**config.mk**
```make
export PLATFORM = ihp-sg13g2
export DESIGN_NAME = instruction_fetcher
export DESIGN_NICKNAME = d
export VERILOG_FILES = /design/src/rtl/instruction_fetcher_pkg.sv /design/src/rtl/instruction_fetcher_predecode.sv /design/src/rtl/instruction_fetcher.sv
export SDC_FILE = /design/constraint.sdc
export NUM_CORES = 1
export LEC_CHECK = 0
export BUFFER_PORTS_ARGS = -buffer_cell sg13g2_buf_2
export CORE_AREA = 18 18 226 187
export DETAILED_ROUTE_END_ITERATION = 8
export DIE_AREA = 0 0 244 205
export PLACE_DENSITY = 0.71
export SLEW_MARGIN = 20
export SYNTH_ARGS = -nofsm -noshare
export SYNTH_HDL_FRONTEND = slang
export SYNTH_SLANG_ARGS = --single-unit
```
**constraint.sdc**
```tcl
create_clock -name clk_in -period 1.9 [get_ports clk_in]
set_input_delay 0.38 -clock clk_in [delete_from_list [all_inputs] [get_ports clk_in]]
set_output_delay 0.38 -clock clk_in [all_outputs]
set_load 0.02 [all_outputs]
```
**src/rtl/instruction_fetcher_pkg.sv**
```systemverilog
// Shared constants and state encoding for the fetch stage and its JAL predecoder
// (the predecoder exists only when FETCH_JAL_PREDICT_EN is defined).
package instruction_fetcher_pkg;

    localparam logic [31:0] RESET_PC_DEFAULT = 32'h0000_0000;
    localparam logic [6:0]  OPC_JAL          = 7'b1101111;
    localparam int          ICACHE_SIZE_BIT  = 8;

    typedef enum logic {
        FETCH = 1'b0,
        MISS  = 1'b1
    } fetch_state_e;

endpackage

```
**src/rtl/instruction_fetcher_predecode.sv**
```systemverilog
// Combinational JAL detect and target computation; built only under FETCH_JAL_PREDICT_EN.
// Zero latency, no flow control.
`ifdef FETCH_JAL_PREDICT_EN
module instruction_fetcher_predecode
    import instruction_fetcher_pkg::*;
#(
    parameter int ADDR_W = 32
) (
    input  logic [31:0]       word,
    input  logic [ADDR_W-1:0] pc,
    output logic              is_jal,
    output logic [ADDR_W-1:0] target
);

    logic [ADDR_W-1:0] imm;
    logic              unused_rd;

    assign is_jal    = (word[6:0] == OPC_JAL);
    // J-type immediate: 21-bit signed, bit 0 implicitly zero
    assign imm       = ADDR_W'({{12{word[31]}}, word[19:12], word[20], word[30:21], 1'b0});
    assign target    = pc + imm;
    assign unused_rd = ^word[11:7];

endmodule
`endif

```
**src/rtl/instruction_fetcher.sv**
```systemverilog
// Fetch stage in front of the I-cache: 1-cycle hit latency, miss delivers 2 cycles after mem_done;
// output register holds under inst_ready=0, rdy_in=0 freezes all state. JAL prediction via FETCH_JAL_PREDICT_EN.
module instruction_fetcher
    import instruction_fetcher_pkg::*;
#(
    parameter int                ADDR_W   = 32,
    parameter logic [ADDR_W-1:0] RESET_PC = RESET_PC_DEFAULT
) (
    input  logic              clk_in,
    input  logic              rst_in,
    input  logic              rdy_in,
    output logic [ADDR_W-1:0] ic_addr,
    input  logic              ic_hit,
    input  logic [31:0]       ic_res,
    output logic              ic_we,
    output logic [31:0]       ic_data,
    output logic              mem_req,
    output logic [ADDR_W-1:0] mem_addr,
    input  logic              mem_done,
    input  logic [31:0]       mem_data,
    input  logic              redirect_valid,
    input  logic [ADDR_W-1:0] redirect_pc,
    output logic              inst_valid,
    input  logic              inst_ready,
    output logic [31:0]       inst,
    output logic [ADDR_W-1:0] inst_pc
);

    fetch_state_e      state_q, state_d;
    logic [ADDR_W-1:0] pc_q, pc_d;
    logic [ADDR_W-1:0] pend_pc_q, pend_pc_d;
    logic              pend_q, pend_d;
    logic              mem_req_q, mem_req_d;
    logic [ADDR_W-1:0] mem_addr_q, mem_addr_d;
    logic              inst_valid_q, inst_valid_d;
    logic [31:0]       inst_q, inst_d;
    logic [ADDR_W-1:0] inst_pc_q, inst_pc_d;

    logic              adv;
    logic              fill;
    logic [ADDR_W-1:0] redir_tgt;
    logic [ADDR_W-1:0] seq_pc;
    logic              unused_redirect_lsbs;

    assign redir_tgt            = {redirect_pc[ADDR_W-1:2], 2'b00};
    assign unused_redirect_lsbs = ^redirect_pc[1:0];
    assign adv                  = !inst_valid_q || inst_ready;
    assign fill                 = rst_in && rdy_in && (state_q == MISS) && mem_done;

`ifdef FETCH_JAL_PREDICT_EN
    logic              is_jal;
    logic [ADDR_W-1:0] jal_tgt;

    instruction_fetcher_predecode #(.ADDR_W(ADDR_W)) u_predecode (
        .word   (ic_res),
        .pc     (pc_q),
        .is_jal (is_jal),
        .target (jal_tgt)
    );

    assign seq_pc = is_jal ? jal_tgt : pc_q + ADDR_W'(4);
`else
    assign seq_pc = pc_q + ADDR_W'(4);
`endif

    always_comb begin
        state_d      = state_q;
        pc_d         = pc_q;
        pend_pc_d    = pend_pc_q;
        pend_d       = pend_q;
        mem_req_d    = mem_req_q;
        mem_addr_d   = mem_addr_q;
        inst_valid_d = inst_valid_q;
        inst_d       = inst_q;
        inst_pc_d    = inst_pc_q;
        unique case (state_q)
            FETCH: begin
                if (redirect_valid) begin
                    pc_d         = redir_tgt;
                    inst_valid_d = 1'b0;
                end else if (adv) begin
                    if (ic_hit) begin
                        inst_d       = ic_res;
                        inst_pc_d    = pc_q;
                        inst_valid_d = 1'b1;
                        pc_d         = seq_pc;
                    end else begin
                        mem_req_d    = 1'b1;
                        mem_addr_d   = pc_q;
                        state_d      = MISS;
                        inst_valid_d = 1'b0;
                    end
                end
            end
            MISS: begin
                // The memory transaction cannot be cancelled; park redirects until the fill lands.
                if (redirect_valid) begin
                    pend_pc_d    = redir_tgt;
                    pend_d       = 1'b1;
                    inst_valid_d = 1'b0;
                end
                if (mem_done) begin
                    mem_req_d = 1'b0;
                    state_d   = FETCH;
                    pend_d    = 1'b0;
                    if (redirect_valid) begin
                        pc_d = redir_tgt;
                    end else if (pend_q) begin
                        pc_d = pend_pc_q;
                    end
                end
            end
        endcase
    end

    always_ff @(posedge clk_in) begin
        if (!rst_in) begin
            state_q      <= FETCH;
            pc_q         <= RESET_PC;
            pend_pc_q    <= '0;
            pend_q       <= 1'b0;
            mem_req_q    <= 1'b0;
            mem_addr_q   <= '0;
            inst_valid_q <= 1'b0;
            inst_q       <= '0;
            inst_pc_q    <= '0;
        end else if (rdy_in) begin
            state_q      <= state_d;
            pc_q         <= pc_d;
            pend_pc_q    <= pend_pc_d;
            pend_q       <= pend_d;
            mem_req_q    <= mem_req_d;
            mem_addr_q   <= mem_addr_d;
            inst_valid_q <= inst_valid_d;
            inst_q       <= inst_d;
            inst_pc_q    <= inst_pc_d;
        end
    end

    assign ic_addr    = (state_q == MISS) ? mem_addr_q : pc_q;
    assign ic_we      = fill;
    assign ic_data    = fill ? mem_data : 32'h0;
    assign mem_req    = mem_req_q;
    assign mem_addr   = mem_addr_q;
    assign inst_valid = inst_valid_q;
    assign inst       = inst_q;
    assign inst_pc    = inst_pc_q;

endmodule

```
==> key figures, run 1 <==
Floorplanning
  – Starting Density: 45.4%
  – Die W: 244 um
  – DIE AREA: 0.0500 mm^2
  – Die Y: 205 um
  – Tapcells: 0
  – Io pins: 266
  – Core area: 0.0345 mm^2
  – Placement Rows: 44

Worst setup path
  – CP Launch Type: flip-flop
  – Critical path type: reg2out
  – Critical path arrival: 1370 ps
  – Crit. End Element: output pin
  – Worst r2r path cells: 9
  – CP required: 1520 ps
  – R2R Path Start: state_q
  – Crit path max fanout: 8
  – CP startpoint: state_q

Drt
  – DR iter-0 viols: 312
  – DRT Wirelength: 37400 um
  – Vias: 7615
  – Metal2 wire length: 18500 um
  – Residual DRC: 0
  – Drt pass-1 iters: 5
  – WL/cell: 26.0 um
  – Antenna Violating Nets Remaining: 0
  – Via density: 5.30
  – Metal4 wire length: 775 um
  – Routed length on Metal3: 18100 um

Placed design
  – Global placer's final weighted congestion: 0.605
  – Number of port buffers: 257
  – Post-DP Area: 0.0189 mm^2
  – Placed insts: 1384
  – Dpl hpwl: 30100 um
  – Worst slack, placed: 238 ps

Logic synthesis
  – Post-synthesis average cell area: 16.4 um^2
  – Synth Instances: 952
  – Primary FF master, synth: dfrbpq_1
  – Post-synth top area share: 48.8%
  – Yosys reg bits: 156
  – Sequential fraction of the synthesis area: 48.8%
  – Synthesized area: 0.0156 mm^2
  – Top cell type by total area after synthesis: dfrbpq_1
  – Ranking of synthesized cells by area: dfrbpq_1, mux2_1, a21oi_1
  – Unique masters post-synth: 39
  – Yosys synthesis warning count: 1

Global routing
  – GR Overflow Total: 0
  – Largest net degree at the start of global routing: 17
  – Metal4 usage: 0.0434%
  – Metal3 Track Usage GR: 17.5%
  – Global Route Metal2 Usage: 22.0%
  – Antenna violations before repair: 0
  – Aggregate global-route resource usage: 9.81%
  – Global-route wire length before repair: 56700 um
  – GR peak layer: Metal2
  – Vias in the first global route: 8182

STA
  – Final hold vios: 0
  – Final setup viols: 0
  – Setup TNS: 0 ps
  – WHS: 178 ps
  – Min cycle time layout: 1750 ps
  – Slew HR: 82.7%
  – Max Clock Skew: 8.78 ps
  – Worst-margin pin slew: 435 ps
  – Max-fanout violation count: 1
  – Peak Freq: 572 MHz
  – Unrepaired setup endpoints after global routing: no
  – Final worst slack: 152 ps
  – Fin crit share: 92.0%
  – Slew Limit Fails: 0

Power and ir drop
  – VDD IR max: 8.53 mV
  – Pwr Density: 433 mW/mm^2
  – Leak: 988 nW
  – Total power draw: 8.86 mW

CTS
  – Bufs on Longest Clock Path: 3
  – CTS tree: built
  – Root Buffer: buf_8
  – Reg clk slew, reported paths: 30 ps
  – H-Tree Level Count: 5
  – Clock Latency Late Sink: 370 ps
  – Hold_buf cts: 0
  – Sink Count: 156
  – CTS Buf Count: 49
  – Setup Buffers After CTS: 0

Cells and area
  – Fillers: 1904
  – Share of post-route cells with drive strength above 1: 23.0%
  – Area delta synth->final: 30.7%
  – Post-Layout Cell Count: 1437
  – Final net count: 1538
  – Post-route cell area: 0.0204 mm^2
  – Number of diodes: 0
  – Final design utilization: 59.3%

Hold path
  – Min-Delay Path Depth: 3
  – Hold path startpoint: ic_res[16]
  – Hold WC Path Type: in2reg

Outcome
  – Failing checks: max-fanout violations
  – Outcome: finished, violations left

Run
  – Max Cap Viol: 0
==> path summary, 6_finish.rpt <==
check,slack (ps),to
max reg2reg,280,pc_q[6]
min,180,inst[16]
max,150,ic_data[14]
min reg2reg,290,pend_q
==> critical path, cell delays in order (launching register included) <==
cell	delay (ps)
dfrbpq_1	210
nand3_1	150
nor2_1	90
buf_4	130
buf_2	100
buf_1	120
and2_1	110
buf_2	100
==> layout by cell type, fill, tap and decap left out, types with 2 or more instances in the layout <==
cell type  count
nand3_1       18
or4_1          3
buf_8         34
nor2b_1        5
inv_1         15
a22oi_1       16
nor2_1        62
buf_1        109
nand2_1      110
tielo          6
a221oi_1      12
and4_1         2
a21o_1        11
buf_2        269
mux2_2         2
dfrbpq_1     156
nor4_1         5
and3_1         5
tiehi        156
nand2b_1      74
mux2_1        73
buf_16        16
or2_1          3
nand4_1        8
a21oi_1      109
o21ai_1       49
and2_1        89
nand3b_1       4
nor4_2         3
nor3_1         5
==> what timing repair did <==
item,4_1_cts,5_1_grt
setup endpoints to repair,0,8
hold endpoints to repair,0,0
resized for setup,0,1
==> synthesized netlist by cell type (all sizes together), types with 12 or more instances <==
cell	count
a21oi	110
a221oi	12
a22oi	16
nand2b	74
nor2	62
inv	13
and2	89
nand3	18
buf	107
o21ai	49
dfrbpq	156
nand2	111
mux2	75
==> state kept, by name (all words and copies together), names as in the netlist <==
signal and flops:
inst 32, inst_pc 30, inst_valid 1, mem_addr 30, mem_req 1, pc_q 30
pend_pc_q 30, pend_q 1, state_q 1
==> cell type report <==
type / instances / area, um^2 / area share, %
tie cells: 162 / 1180 / 5.75
clock inverters: 4 / 21.8 / 0.106
repair buffers: 380 / 3270 / 16.0
inverters: 13 / 78.0 / 0.382
multi-input cells: 673 / 6750 / 33.0
flip-flops and latches: 156 / 7640 / 37.4
clock buffers: 49 / 1500 / 7.36
==> routing by layer <==
layer / part of all wire, % / vias to the layer above
Metal5: 0.011 / -
Metal4: 2.1 / 2
Metal3: 49 / 127
Metal2: 49 / 3371
Metal1: - / 4115
==> cells by family after synthesis <==
logic type / after synthesis / share of synthesized area (%)
simple gates: 400 / 22.1
compound gates: 198 / 12.4
flops: 156 / 48.8
buf+inv: 121 / 7.91
mux: 75 / 8.72
other cells: 2 / 0.0928
==> where the power goes <==
group,switching [mW],internal [mW]
clock,1.13,2.50
combinational,0.369,0.255
sequential,0.0475,4.56
(Power assumes the default switching activity.)
==> run 2: changes to the inputs <==
--- a/config.mk
+++ b/config.mk
@@ -5,11 +5,14 @@
 export SDC_FILE = /design/constraint.sdc
 export NUM_CORES = 1
 export LEC_CHECK = 0
-export BUFFER_PORTS_ARGS = -buffer_cell sg13g2_buf_2
-export CORE_AREA = 18 18 226 187
+export ABC_AREA = 1
+export BUFFER_PORTS_ARGS = -buffer_cell sg13g2_buf_1
+export CELL_PAD_IN_SITES_DETAIL_PLACEMENT = 1
+export CELL_PAD_IN_SITES_GLOBAL_PLACEMENT = 1
+export CORE_AREA = 18 18 230 191
 export DETAILED_ROUTE_END_ITERATION = 8
-export DIE_AREA = 0 0 244 205
-export PLACE_DENSITY = 0.71
+export DIE_AREA = 0 0 248 209
+export PLACE_DENSITY_LB_ADDON = 0.1
 export SLEW_MARGIN = 20
 export SYNTH_ARGS = -nofsm -noshare
 export SYNTH_HDL_FRONTEND = slang
==> run 2 against run 1 <==
The run ends with max-fanout violations, negative setup slack unresolved. Die area grew 3.6%. Global-route usage grew 0.19 points. Final cell count is 3.5% higher. Register-to-register slack worse by 570 ps. Non-clock buffer count increased by 35. Synthesized cell count down 1.8%. Power rose by 3.2%. Clock skew is 3.7 ps lower. First-iteration DRC count is 16% lower. Hold slack better by 27 ps. Clock power about the same. Highest routed layer unchanged.
==> key figures, run 2 <==
Outcome
  – Outcome: finished, violations left
  – Failing checks: max-fanout violations, negative setup slack

Floorplanning
  – Tapcells: 0 (unchanged)
  – Core area: 0.0360 mm^2 (+4.4%)
  – Placement Rows: 45 (+2.3%)
  – Starting Density: 39.4% (-5.9 points)
  – Die Y: 209 um (+2.0%)
  – Io pins: 266 (unchanged)
  – DIE AREA: 0.0518 mm^2 (+3.6%)
  – Die W: 248 um (+1.6%)

Drt
  – WL/cell: 26.6 um (+2.2%)
  – Residual DRC: 0 (unchanged)
  – Antenna Violating Nets Remaining: 0 (unchanged)
  – Via density: 5.25 (-0.96%)
  – DRT Wirelength: 39500 um (+5.8%)
  – Vias: 7804 (+2.5%)
  – DR iter-0 viols: 263 (-16%)
  – Drt pass-1 iters: 4 (-1)
  – Routed length on Metal3: 17900 um (-1.3%)
  – Metal4 wire length: 435 um (-44%)
  – Metal2 wire length: 21100 um (+15%)

STA
  – Unrepaired setup endpoints after global routing: yes
  – Worst-margin pin slew: 249 ps (-186 ps)
  – Max-fanout violation count: 1 (unchanged)
  – Final hold vios: 0 (unchanged)
  – Min cycle time layout: 2190 ps (+445 ps)
  – Slew HR: 90.1% (+7.4 points)
  – Slew Limit Fails: 0 (unchanged)
  – Max Clock Skew: 5.07 ps (-3.70 ps)
  – Final worst slack: -293 ps (-445 ps)
  – Final setup viols: 11 (+11)
  – Fin crit share: 115% (+23 points)
  – Peak Freq: 456 MHz (-20%)

Worst setup path
  – Worst r2r path cells: 17 (+8)
  – Critical path arrival: 2440 ps (+1070 ps)
  – CP required: 2150 ps (+630 ps)
  – Flop-to-flop setup slack: -290 ps (-570 ps)
  – Worst r2r dst: pc_q[27]
  – CP Launch Type: flip-flop
  – CP startpoint: pc_q[3]
  – Crit path max fanout: 4 (-4)
  – Crit. End Element: flip-flop
  – R2R Path Start: pc_q[3]
  – Critical path type: reg2reg

CTS
  – CTS Buf Count: 49 (unchanged)
  – Root Buffer: buf_8
  – Reg clk slew, reported paths: 30 ps (about the same)
  – CTS tree: built
  – Sink Count: 156 (unchanged)
  – Clock Latency Late Sink: 370 ps (about the same)
  – Bufs on Longest Clock Path: 3 (unchanged)
  – H-Tree Level Count: 5 (unchanged)

Placed design
  – Global placer's final weighted congestion: 0.563 (-6.9%)
  – Dpl hpwl: 32500 um (+7.8%)
  – Number of port buffers: 257 (unchanged)
  – Worst slack, placed: -242 ps (-480 ps)
  – Post-DP Area: 0.0177 mm^2 (-6.6%)

Cells and area
  – Area delta synth->final: 37.4%
  – Final net count: 1586 (+3.1%)
  – Number of diodes: 0 (unchanged)
  – Post-route cell area: 0.0195 mm^2 (-4.5%)
  – Share of post-route cells with drive strength above 1: 9.08% (-14 points)
  – Most frequent cells in the layout: buf_1, inv_1, o21ai_1
  – Max FFs per register: 32 (unchanged)
  – Commonest non-fill, non-tap cell in the layout: buf_1

Hold path
  – Hold WC Path Type: in2reg
  – Min-Delay Path Depth: 2 (-1)
  – Hold path endpoint: pend_q
  – Hold path startpoint: mem_done

Global routing
  – Aggregate global-route resource usage: 10.0% (+0.19 points)
  – Largest net degree at the start of global routing: 17 (unchanged)
  – Global-route wire length before repair: 60200 um (+6.2%)
  – Antenna violations before repair: 0 (unchanged)
  – Vias in the first global route: 8446 (+3.2%)
  – GR Overflow Total: 0 (unchanged)

Logic synthesis
  – Synth cell count leaders: inv_1, o21ai_1, dfrbpq_1, a21oi_1, buf_1
  – Synth Instances: 935 (-1.8%)
  – Sequential fraction of the synthesis area: 53.8% (+5.0 points)
  – Synthesized area: 0.0142 mm^2 (-9.2%)
  – Post-synthesis average cell area: 15.2 um^2 (-7.6%)
  – Yosys synthesis warning count: 1 (unchanged)
  – Unique masters post-synth: 27 (-31%)
  – Top cell type by total area after synthesis: dfrbpq_1
  – Yosys reg bits: 156 (unchanged)
  – Primary FF master, synth: dfrbpq_1
  – Cell with the most instances after synthesis: inv_1
  – Ranking of synthesized cells by area: dfrbpq_1, o21ai_1, a21oi_1
  – Post-synth top area share: 53.8% (+5.0 points)

Run
  – Max Cap Viol: 0 (unchanged)

Power and ir drop
  – Total power draw: 9.14 mW (+3.2%)
  – Pwr Density: 468 mW/mm^2 (+8.1%)
  – Leak: 984 nW (-0.37%)
  – VDD IR max: 15.7 mV (+84%)
==> run 2: cell families after synthesis <==
group / share of synthesized area [%]
compound gates: 25.0
buf+inv: 11.5
simple gates: 9.64
flops: 53.8
other cells: 0.102
==> run 2: power breakdown <==
group,total [mW],internal [mW],switching [mW]
clock network,3.66,2.51,1.15
registers,4.74,4.66,0.0776
logic,0.737,0.238,0.498
total,9.14,7.41,1.73
==> run 2: critical path: stages, from the launching register on <==
cell	delay (ps)
dfrbpq_2	180
nand2_2	70
nor3_2	120
nand4_1	190
nor3_2	120
nand4_1	160
nor3_2	160
nand4_1	150
buf_2	120
nor3_2	80
nand4_1	100
buf_2	110
nor3_2	110
nand2_2	110
buf_1	100
nand2_2	30
nand3_1	90
a21oi_1	80
==> run 2: repair_timing <==
action                     in CTS  in global routing
pin swaps                       1                 11
setup endpoints to repair      41                 52
gates resized for setup        25                 32
setup buffers                  15                 15
hold buffers                    0                  0
==> run 2: worst max path at each step <==
stage,cells past startpoint,slack [ps],end
6_report,17,-290,pc_q[27]
5_1_grt,17,-540,pc_q[31]
4_1_cts,18,-260,pc_q[29]
3_5_place_dp,18,-240,pc_q[29]
3_3_place_gp,18,-180,pc_q[29]
2_1_floorplan,14,-200,pc_q[30]
==> run 2: area by class of cell <==
class	count	area, um^2
flip-flops and latches	156	7650
repair buffers	415	3190
inverters	178	1000
tie cells	162	1180
fillers	2583	16500
multi-input cells	521	4960
clock inverters	4	21.8
clock buffers	51	1520
==> run 2: stage by stage <==
stage                     std cells  setup TNS (ps)  hold WS [ps]  util [%]
after global routing           1487           -5440           176      54.2
after floorplan                1095            -933           266         -
final                          1487           -2430           204      54.2
after detailed placement       1414           -1710           276      49.1
after global placement         1414           -1170           274      49.1
after CTS                      1483           -2520           178      53.8
==> run 2: metal layers <==
metal	share of wire (%)	track usage [%]	vias up
Metal1	-	-	4181
Metal2	53	23.9	3570
Metal3	45	16.8	51
Metal4	1.1	0	2
Metal5	0.11	0	-
==> run 3: changes to the inputs <==
--- a/config.mk
+++ b/config.mk
@@ -10,9 +10,10 @@
 export CELL_PAD_IN_SITES_DETAIL_PLACEMENT = 1
 export CELL_PAD_IN_SITES_GLOBAL_PLACEMENT = 1
 export CORE_AREA = 18 18 230 191
+export CTS_CLUSTER_DIAMETER = 40
 export DETAILED_ROUTE_END_ITERATION = 8
 export DIE_AREA = 0 0 248 209
-export PLACE_DENSITY_LB_ADDON = 0.1
+export PLACE_DENSITY_LB_ADDON = 0.12
 export SLEW_MARGIN = 20
 export SYNTH_ARGS = -nofsm -noshare
 export SYNTH_HDL_FRONTEND = slang
==> run 3 against run 2 <==
The run still ends with max-fanout violations, negative setup slack unresolved. Register-to-register slack improved by 30 ps. Routed wire length increased by 2.9%. Sequential share of layout area decreased by 0.29 points. Non-clock buffer count increased by 22. Hold slack got worse by 8.8 ps. Highest routed layer unchanged.
==> key figures, run 3 (synthesis results as in run 2) <==
Global routing
  – Global-route wire length before repair: 62000 um (+3.0%)
  – Largest net degree at the start of global routing: 17 (unchanged)
  – Vias in the first global route: 8570 (+1.5%)
  – Antenna violations before repair: 0 (unchanged)
  – GR Overflow Total: 0 (unchanged)
  – Aggregate global-route resource usage: 10.4% (+0.37 points)

Floorplanning
  – Starting Density: 39.4% (unchanged)
  – Die Y: 209 um (unchanged)
  – Die W: 248 um (unchanged)
  – Tapcells: 0 (unchanged)
  – Core area: 0.0360 mm^2 (unchanged)
  – DIE AREA: 0.0518 mm^2 (unchanged)
  – Placement Rows: 45 (unchanged)
  – Io pins: 266 (unchanged)

Drt
  – WL/cell: 27.0 um (+1.4%)
  – Drt pass-1 iters: 4 (unchanged)
  – Max Used Layer: Metal5
  – DR iter-0 viols: 347 (+32%)
  – Metal4 wire length: 464 um (+6.7%)
  – Via density: 5.26 (+0.28%)
  – DRT Wirelength: 40700 um (+2.9%)
  – Routed length on Metal3: 18400 um (+2.8%)
  – Residual DRC: 0 (unchanged)
  – Vias: 7942 (+1.8%)
  – Antenna Violating Nets Remaining: 0 (unchanged)
  – Metal2 wire length: 21800 um (+3.1%)

Worst setup path
  – Flop-to-flop setup slack: -270 ps (+30 ps)
  – Crit. End Element: flip-flop
  – CP cell instances: nand2_2, nor3_2, nand4_1, nor3_2, nand4_1, buf_2, nor3_2, nand4_1, buf_2, nor3_2, nand4_1, buf_2, nor3_2, nand2_2, buf_2, nand2_2, nand3_1, a21oi_1
  – Worst path top cell family by delay: simple AND/OR/NAND/NOR gates
  – Worst r2r path cells: 18 (+1)
  – CP dominant cell by count: nor3_2
  – CP max-delay cell: dfrbpq_2
  – Critical path arrival: 2410 ps (-30 ps)
  – CP Launch Type: flip-flop
  – CP Buf/Inv Count: 4 (+1)
  – Critical path type: reg2reg
  – CP required: 2150 ps (about the same)
  – Max stage delay on crit path: 190 ps (about the same)
  – Worst r2r dst: pc_q[27]
  – Crit path max fanout: 4 (unchanged)
  – R2R Path Start: pc_q[2]

CTS
  – H-Tree Level Count: 5 (unchanged)
  – Root Buffer: buf_8
  – Sink Count: 156 (unchanged)
  – Bufs on Longest Clock Path: 3 (unchanged)
  – Reg clk slew, reported paths: 30 ps (about the same)
  – CTS Buf Count: 49 (unchanged)
  – Clock Latency Late Sink: 370 ps (about the same)
  – Hold_buf cts: 0 (unchanged)
  – CTS tree: built

STA
  – Max Clock Skew: 5.25 ps (+0.182 ps)
  – Final worst slack: -267 ps (+26.2 ps)
  – Max-fanout violation count: 1 (unchanged)
  – Worst-margin pin slew: 266 ps (+16.9 ps)
  – Setup TNS: -1970 ps (+455 ps)
  – Peak Freq: 462 MHz (+1.2%)
  – Unrepaired setup endpoints after global routing: yes
  – Final hold vios: 0 (unchanged)
  – Fin crit share: 114% (-1.4 points)
  – Final setup viols: 11 (unchanged)
  – WHS: 195 ps (-8.78 ps)
  – Slew Limit Fails: 0 (unchanged)
  – Min cycle time layout: 2170 ps (-26.2 ps)
  – Slew HR: 89.4% (-0.67 points)

Cells and area
  – Max FFs per register: 32 (unchanged)
  – Most frequent cells in the layout: buf_1, inv_1, o21ai_1
  – Area delta synth->final: 38.4%
  – Final design utilization: 54.6% (+0.40 points)
  – Number of diodes: 0 (unchanged)
  – Share of post-route cells with drive strength above 1: 8.75% (-0.33 points)
  – Final net count: 1608 (+1.4%)
  – Commonest non-fill, non-tap cell in the layout: buf_1

Power and ir drop
  – Pwr Density: 465 mW/mm^2 (-0.78%)
  – Leak: 967 nW (-1.8%)
  – Total power draw: 9.14 mW (about the same)
  – VDD IR max: 7.18 mV (-54%)

Run
  – Max Cap Viol: 0 (unchanged)

Placed design
  – Dpl hpwl: 32800 um (+1.0%)
  – Worst slack, placed: -237 ps (+5.08 ps)
  – Number of port buffers: 257 (unchanged)
  – Global placer's final weighted congestion: 0.548 (-2.8%)

Hold path
  – Hold WC Path Type: in2reg
  – Hold path startpoint: mem_done
  – Min-Delay Path Depth: 2 (unchanged)
  – Hold path endpoint: pend_q

Outcome
  – Failing checks: max-fanout violations, negative setup slack
  – Outcome: finished, violations left
-- run 3: changes by cell type in the layout (fill, tap and decap cells not counted) --
cell and delta:
buf_4 -6, nor3_1 -2, inv_1 -2, nor2_2 +4, buf_1 +34, nand2_1 -1, buf_2 -6, nor2_1 -4
nor3_2 +2, inv_4 +1, inv_2 +1, nand2_2 +1
-- run 3: worst register-to-register path: cells and delay by family, from the launching register on --
kind            cells  stage delay [ps]
compound gates      1               80
buf+inv             4              440
simple gates       13             1350
flops               1              190
-- run 3: worst max-delay path by stage --
stage	from	end	slack, ps	cells past startpoint
6_report	pc_q[2]	pc_q[27]	-270	18
2_1_floorplan	pc_q[3]	pc_q[30]	-200	14
3_3_place_gp	pc_q[3]	pc_q[31]	-160	17
3_5_place_dp	pc_q[3]	pc_q[31]	-240	17
5_1_grt	pc_q[5]	pc_q[31]	-470	18
4_1_cts	pc_q[3]	pc_q[31]	-230	17
-- run 3: power breakdown --
part,internal (mW),switching [mW]
Sequential,4.66,0.0792
Combinational,0.247,0.516
Clock,2.51,1.12
-- run 3: final cells by class --
type	count	area [um^2]
clock buffer	51	1520
sequential	156	7650
inverter	178	1010
fill	2587	16300
multi-input combinational	521	5000
tie	162	1180
timing repair buffer	437	3290
clock inverter	4	21.8
-- run 3: through the flow --
step / instances / area (um^2)
floorplan: 1095 / 15400
global placement: 1420 / 17700
detailed placement: 1420 / 17700
CTS: 1520 / 19700
global route: 1509 / 19700
finish: 1509 / 19700
-- run 3: what timing repair did --
item | in CTS | in global routing
pin swaps | 8 | 9
setup buffers | 46 | 12
setup endpoints to repair | 41 | 54
resized for setup | 21 | 29
-- run 3: routing by layer --
metal / global-route usage [%] / up-vias
Metal3: 17.0 / 93
Metal1: - / 4227
Metal2: 25.2 / 3620
Metal4: 0.0249 / 2
Metal5: 0 / -
